## src/rtl/bit_serializer.sv

```systemverilog
// Parallel-to-serial front end for the parity FSM: captures a word on a rising
// start level, shifts it out LSB first and optionally appends an even-parity bit.
module bit_serializer #(
    parameter int NBITS     = 8,
    parameter bit PARITY_EN = 1'b1
) (
    input  logic                       clk_2,
    input  logic                       reset,
    input  logic                       start,
    input  logic [NBITS-1:0]           data_in,
    output logic                       bit_out,
    output logic                       bit_valid,
    output logic                       busy,
    output logic                       done,
    output logic [$clog2(NBITS+1)-1:0] ones_count
);

    localparam int CW = $clog2(NBITS + 1);
    localparam int IW = $clog2(NBITS);

    typedef enum logic [1:0] {
        IDLE,
        SHIFT,
        PARITY,
        DONE
    } state_t;

    state_t           state;
    state_t           state_next;
    logic [NBITS-1:0] shreg;
    logic             par;
    logic [IW-1:0]    idx;
    logic             start_q;
    logic             start_edge;

    assign start_edge = start & ~start_q;

    // NOTE: sequential state uses <= so every register samples pre-edge values.
    always_ff @(posedge clk_2) begin
        if (reset) begin
            state <= IDLE;
        end else begin
            state <= state_next;
        end
    end

    // NOTE: next state defaults to the current one first so no latch is inferred.
    always_comb begin
        state_next = state;
        case (state)
            IDLE:   if (start_edge) state_next = SHIFT;
            SHIFT:  if (idx == IW'(NBITS - 1)) state_next = PARITY_EN ? PARITY : DONE;
            PARITY: state_next = DONE;
            DONE:   state_next = IDLE;
            default: state_next = IDLE;
        endcase
    end

    // start_q resets high so a switch held on through reset cannot launch a frame.
    always_ff @(posedge clk_2) begin
        if (reset) begin
            start_q    <= 1'b1;
            shreg      <= '0;
            par        <= 1'b0;
            idx        <= '0;
            ones_count <= '0;
        end else begin
            start_q <= start;
            case (state)
                IDLE: begin
                    if (start_edge) begin
                        shreg      <= data_in;
                        par        <= ^data_in;
                        idx        <= '0;
                        ones_count <= '0;
                    end
                end
                SHIFT: begin
                    shreg      <= shreg >> 1;
                    idx        <= idx + IW'(1);
                    ones_count <= ones_count + CW'(shreg[0]);
                end
                default: ;
            endcase
        end
    end

    // Moore outputs; bit_out stays 0 outside a frame so the parity FSM holds still.
    always_comb begin
        bit_out   = 1'b0;
        bit_valid = 1'b0;
        done      = 1'b0;
        busy      = (state != IDLE);
        case (state)
            SHIFT: begin
                bit_out   = shreg[0];
                bit_valid = 1'b1;
            end
            PARITY: begin
                bit_out   = par;
                bit_valid = 1'b1;
            end
            DONE:    done = 1'b1;
            default: ;
        endcase
    end

endmodule
```

## config.mk

```make
export PLATFORM = asap7
export DESIGN_NAME = bit_serializer
export DESIGN_NICKNAME = d
export VERILOG_FILES = /design/src/rtl/bit_serializer.sv
export SDC_FILE = /design/constraint.sdc
export NUM_CORES = 1
export LEC_CHECK = 0
export BUFFER_PORTS_ARGS = -buffer_cell BUFx2_ASAP7_75t_R
export CORE_MARGIN = 2
export CORE_UTILIZATION = 62
export CORNER = TC
export CTS_BUF_LIST = BUFx2_ASAP7_75t_R BUFx4_ASAP7_75t_R BUFx8_ASAP7_75t_R
export DETAILED_ROUTE_END_ITERATION = 8
export HOLD_SLACK_MARGIN = 3.0
export PLACE_DENSITY = 0.92
export SLEW_MARGIN = 20
export SYNTH_ARGS = -nofsm -noshare
export SYNTH_HDL_FRONTEND = slang
export SYNTH_SLANG_ARGS = --single-unit
export TNS_END_PERCENT = 100
```

## constraint.sdc

```tcl
# times in ps, capacitances in fF
create_clock -name clk_2 -period 320 [get_ports clk_2]
set_input_delay 32 -clock clk_2 [delete_from_list [all_inputs] [get_ports clk_2]]
set_output_delay 32 -clock clk_2 [all_outputs]
set_load 1 [all_outputs]
```

# Word level (Yosys, flattened, before mapping)
# Index checks and enable logic that the tools add are counted.
[word_totals] memories=0 latch_bits=0 rom_bits=0 input_bits=11 ramBits=0 register_bits=19
[op_classes] shifts=0 bitwise_logic=2 n_div=0 add_sub_neg=2 n_mul=0 n_reduce_logical=8 muxes=12 magnitude_cmp=0 n_eq_ne=6
[op_table] operator="one-hot mux 8 bit (2 select lines)" count=1
[op_table] operator="two-way mux 8 bit" count=1
[op_table] operator="one-hot mux 2 bit (4 select lines)" count=1
[op_table] operator="one-hot mux 4 bit (2 select lines)" count=1
[op_table] operator="XOR reduction 8 bit" count=1
[op_table] operator="one-hot mux 3 bit (2 select lines)" count=1
[op_table] operator="AND reduction 2 bit" count=3
[op_table] operator="adder 4 x 1 -> 4 bit" count=1
[op_table] operator="== test 2 bit, second input constant" count=2
[op_table] operator="two-way mux 2 bit" count=2
[op_table] operator="two-way mux 4 bit" count=1
[op_table] operator="!= test 2 bit, second input constant" count=2
[op_table] operator="nonzero test 2 bit" count=2
[op_table] operator="adder 3 x 1 -> 3 bit, second input constant" count=1
[op_table] operator="== test 3 bit, second input constant" count=1
[op_table] operator="two-way mux 3 bit" count=1
[op_table] operator="== test 2 x 1 -> 1 bit, second input constant" count=1
[op_table] operator="zero test 2 bit" count=1
[op_table] operator="two-way mux 1 bit" count=2
[op_table] operator="one-hot mux 1 bit (2 select lines)" count=1
[op_table] operator="OR reduction 2 bit" count=1
[op_table] operator="AND 1 bit" count=1
[op_table] operator="inverter 1 bit" count=1

# Longest topological paths before layout
[logic_depth] depth_word=4 ltp_mapped=7

# Least setup slack after synthesis
# Ideal clock, no wire load.
[synth_timing] path_type="register to register" start="reg state[1]" end="reg shreg[6]" setup_slack_ps=115.7 t_arrival_ps=184.2 t_required_ps=299.9 setup_ps=20.1 stages_incl_launch_ff=8 cell_sequence="DFFHQNx1 -> BUFx6f -> INVx4 -> AO21x1 -> BUFx6f -> BUFx6f -> NAND2x1 -> OA211x2"
[synth_via] elab_chain_len=3 word_cells_on_any_way=6
[synth_rtl] item="start: declaration" line_no="28" rtl="state_t state;"
[synth_rtl] item="start signal: assignment" line_no="43" rtl="state <= state_next;"
[synth_rtl] item="== test 2 x 1 -> 1 bit / zero test 2 bit (equally long branches)" line_no="69" rtl="case (state)"
[synth_rtl] item="nonzero test 2 bit (no line) / != test 2 bit (equally long branches)"
[synth_rtl] item="AND reduction 2 bit (no line)"
[synth_rtl] item="end signal: assignment" line_no="72" rtl="shreg <= data_in;"
[synth_rtl] item="end signal: assignment" line_no="79" rtl="shreg <= shreg >> 1;"
[synth_rtl] item="end: declaration" line_no="30" rtl="logic [NBITS-1:0] shreg;"
# Several ways; a longest one is shown, not always the timed one.
# A chain may end at the register's enable or synchronous reset.

# Final worst setup path
[layout_timing] start="reg state[0]" end="out bit_out"
[layout_via] elab_chain_len=2 word_cells_on_any_way=3
[layout_rtl] item="== test 2 bit / == test 2 x 1 -> 1 bit (equally long branches)" line_no="94" rtl="case (state)"
[layout_rtl] item="one-hot mux 1 bit (2 select lines) (*)" line_no="94"
[layout_rtl] item="end: declaration" line_no="11" rtl="output logic bit_out,"
# Mark *: on every way between the ends. The rest lies on a longest branch, timed or not.

==> impl_metrics.tcl <==
set metrics [dict create \
    globalRoutem4Util_pct 2.62 \
    clkSlewWorstSetupHoldPaths_ps 33 \
    vdd_ir_drop_max_mv 4.17 \
    post_cts_hold_buffer_count 0 \
    timing_worst_slew_pin_value_ps 148 \
    yosys_register_bits 19 \
    synth.yosys.seq_area_share_pct 35.6 \
    register_area_um2 5.54 \
    ant_nets 0 \
    dieArea_um2 81.2 \
    post-route-cell-area_um2 17.4 \
    place_worst_setup_slack_ps 57.3 \
    timing.critical_path.slowest_stage_cell "DFFHQNx1_ASAP7_75t_R" \
    postCtsSetupBuffers 0 \
    ios 19 \
    cts_resized 0 \
    m2Wirelength_um 93 \
    grt_max_degree 19 \
    path_class "register to primary output" \
    async_reset_ff_share_pct 0 \
    global_route_wire_length_before_repair_um 453 \
    die_x_um 9.01 \
    report.final.slew_viol_count 0 \
    critical_path_required_ps 288 \
    place.gp.congestion 0.496 \
    drt-wirelength-per-cell_um 1.53 \
    num_antenna_cells 0 \
    setup_ws_ps 33.4 \
    multiInputGateArea_um2 8.31 \
    detail_route.first_pass.iterations 2 \
    synth_commonest_cells "DFFHQNx1_ASAP7_75t_R, INVx1_ASAP7_75t_R, NAND2x1_ASAP7_75t_R, AND3x1_ASAP7_75t_R, AO21x1_ASAP7_75t_R" \
    cts_buffer_depth 2 \
    netlist.area_leader.share_pct 35.6 \
    cts_inserted_buffers 3 \
    cp_slowest_stage_delay_ps 87 \
    synthesis.area_um2 15.6 \
    clock_tree.htree_level_count 1 \
    timing.critical_path.max_delay_family "flip-flops" \
    status "finished clean" \
    rsz0062_at_grt "false" \
    max_freq_mhz 3490 \
    post_layout_nonfiller_instances 171 \
    area_delta_synth_final_pct 11.4 \
    wl_m4_um 37 \
    portBuffers 18 \
    routed-wl-m3_um 127 \
    post-place-cells 167 \
    finalWorstPathRequiredPeriod_ps 287 \
    p_leak_nw 14.5 \
    max-slew-margin-rel_pct 53.6 \
    crit_path_start_kind "register" \
    synth_warnings 1 \
    cp_cell_sequence "INVx3 -> NAND2x2 -> OAI22x1 -> BUFx2" \
    count_of_fill_cells_added_during_filler_insertion 121 \
    fin_nets 149 \
    grt_residual_overflow 0 \
    initial_utilization_pct 69.0 \
    number_of_global_route_vias_before_repair 1004 \
    min-delay-path-class "input pin to register" \
    via_count 1047 \
    netlist.top_cell.by_area "DFFHQNx1_ASAP7_75t_R" \
    setup-violations-final 0 \
    drt-total-wl_um 262 \
    groute.usage.overall_pct 4.32 \
    fp-row-count 17 \
    groute.layer.m2.usage_pct 9.04 \
    timing.critical_path.to_type "primary output" \
    core_area_um2 22.6 \
    detailedRoute.firstIterationViolations 64 \
    ys.flop_type "DFFHQNx1_ASAP7_75t_R" \
    placed_cell_area_um2 17.0 \
    final_hold_violation_count 0 \
    globalRoute.busiestLayer "M2" \
    maxCapViolCount 0 \
    power_density_mw_per_mm2 10000 \
    netlist-cell-type-count 25 \
    numClockSinks 19 \
    vias_per_cell 6.12 \
    die_h_um 9.01 \
    yosys.cell_count.top_type "DFFHQNx1_ASAP7_75t_R" \
    syn_inst 123 \
    dp_hpwl_um 207 \
    syn_nets 134 \
    timing.critical_path.arrival_ps 255 \
    postSynthAreaPerCell_um2 0.127 \
    fin_setup_tns_ps 0 \
    netlist_top_cells_area "DFFHQNx1_ASAP7_75t_R, XNOR2x2_ASAP7_75t_R, NAND2x1_ASAP7_75t_R" \
    root_buffer "BUFx2_ASAP7_75t_R" \
    crit_buf_inv 2 \
    finalCritPeriodShare_pct 89.6 \
    clock-skew-final_ps 4.49 \
    drt_drc_violations_left 0 \
    critical_path.max_fanout 14 \
    cts_tree "built" \
    use_m3_pct 8.13 \
    proportion_of_layout_cells_with_a_drive_suffix_above_1_pct 33.6 \
    clkLatencyLatePin_ps 46 \
]
power breakdown:
group,switching (W),internal [W],total (W)
registers,0.00000758,0.0000805,0.0000881
logic,0.0000269,0.0000255,0.0000524
clock network,0.0000210,0.0000128,0.0000338
total,0.0000555,0.000119,0.000174
area by class of cell:
class | instances | share of cell area (%)
multi-input cells | 78 | 47.9
inverters | 17 | 4.71
well taps | 34 | 5.71
clock buffers | 4 | 1.68
flip-flops and latches | 19 | 31.9
repair buffers | 19 | 8.07
logic make-up (layout without fill, tap and decap cells):
group,after synthesis,count (layout),share of synthesized area [%]
xor gates and xnor gates,8,8,8.24
buffers and inverters,26,40,11.4
and+or+nand+nor,39,39,22.3
DFF,19,19,35.6
AOI/OAI and AO/OA,31,31,22.5
stage by stage:
step,util (%),total power [W],hold WS [ps]
global route,76.9,0.000181,5.29
global placement,75.4,0.000142,58.0
CTS,76.7,0.000174,6.49
floorplan,-,0.000140,42.7
detailed placement,75.4,0.000143,58.7
finish,76.9,0.000174,7.23
routing by layer:
| layer | vias to the layer above | share of wire [%] |
|---|---|---|
| M1 | 438 | - |
| M2 | 535 | 35 |
| M3 | 64 | 48 |
| M4 | 10 | 14 |
| M5 | 0 | 1.9 |
| M6 | 0 | 0 |
| M7 | - | 0 |
placed cells by master, fill, tap and decap left out:
| master | netlist | layout |
|---|---|---|
| AND2x2_ASAP7_75t_R | 1 | 1 |
| AND3x1_ASAP7_75t_R | 11 | 11 |
| AND4x1_ASAP7_75t_R | 2 | 2 |
| AND5x1_ASAP7_75t_R | 1 | 1 |
| AO21x1_ASAP7_75t_R | 10 | 10 |
| AO22x1_ASAP7_75t_R | 1 | 1 |
| AOI211x1_ASAP7_75t_R | 1 | 1 |
| AOI21x1_ASAP7_75t_R | 6 | 6 |
| AOI221x1_ASAP7_75t_R | 1 | 1 |
| BUFx2_ASAP7_75t_R | 4 | 22 |
| BUFx3_ASAP7_75t_R | 1 | 1 |
| DFFHQNx1_ASAP7_75t_R | 19 | 19 |
| INVx1_ASAP7_75t_R | 15 | 15 |
| INVx3_ASAP7_75t_R | 1 | 1 |
| INVx4_ASAP7_75t_R | 1 | 1 |
| NAND2x1_ASAP7_75t_R | 13 | 12 |
| NAND2x2_ASAP7_75t_R | 0 | 1 |
| NOR2x1_ASAP7_75t_R | 3 | 3 |
| OA211x2_ASAP7_75t_R | 8 | 8 |
| OA21x2_ASAP7_75t_R | 1 | 1 |
| OAI21x1_ASAP7_75t_R | 2 | 2 |
| OAI22x1_ASAP7_75t_R | 1 | 1 |
| OR2x2_ASAP7_75t_R | 2 | 2 |
| OR3x1_ASAP7_75t_R | 6 | 6 |
| XNOR2x2_ASAP7_75t_R | 8 | 8 |
path summary, 6_finish.rpt:
| kind | from | end | slack (ps) | cells after the start |
|---|---|---|---|---|
| worst max-delay path | state[0] | bit_out | 33 | 4 |
| worst min-delay path | reset | idx[1] | 7 | 2 |
| worst max register to register | state[1] | shreg[7] | 71 | 4 |
| worst min register to register | idx[2] | idx[2] | 57 | 1 |
state kept, by name, indices dropped and copies added (netlist names):
signal and count:
idx 3, ones_count 4, par 1, shreg 8, start_q 1, state 2
Power figures use the tool's default switching activity.
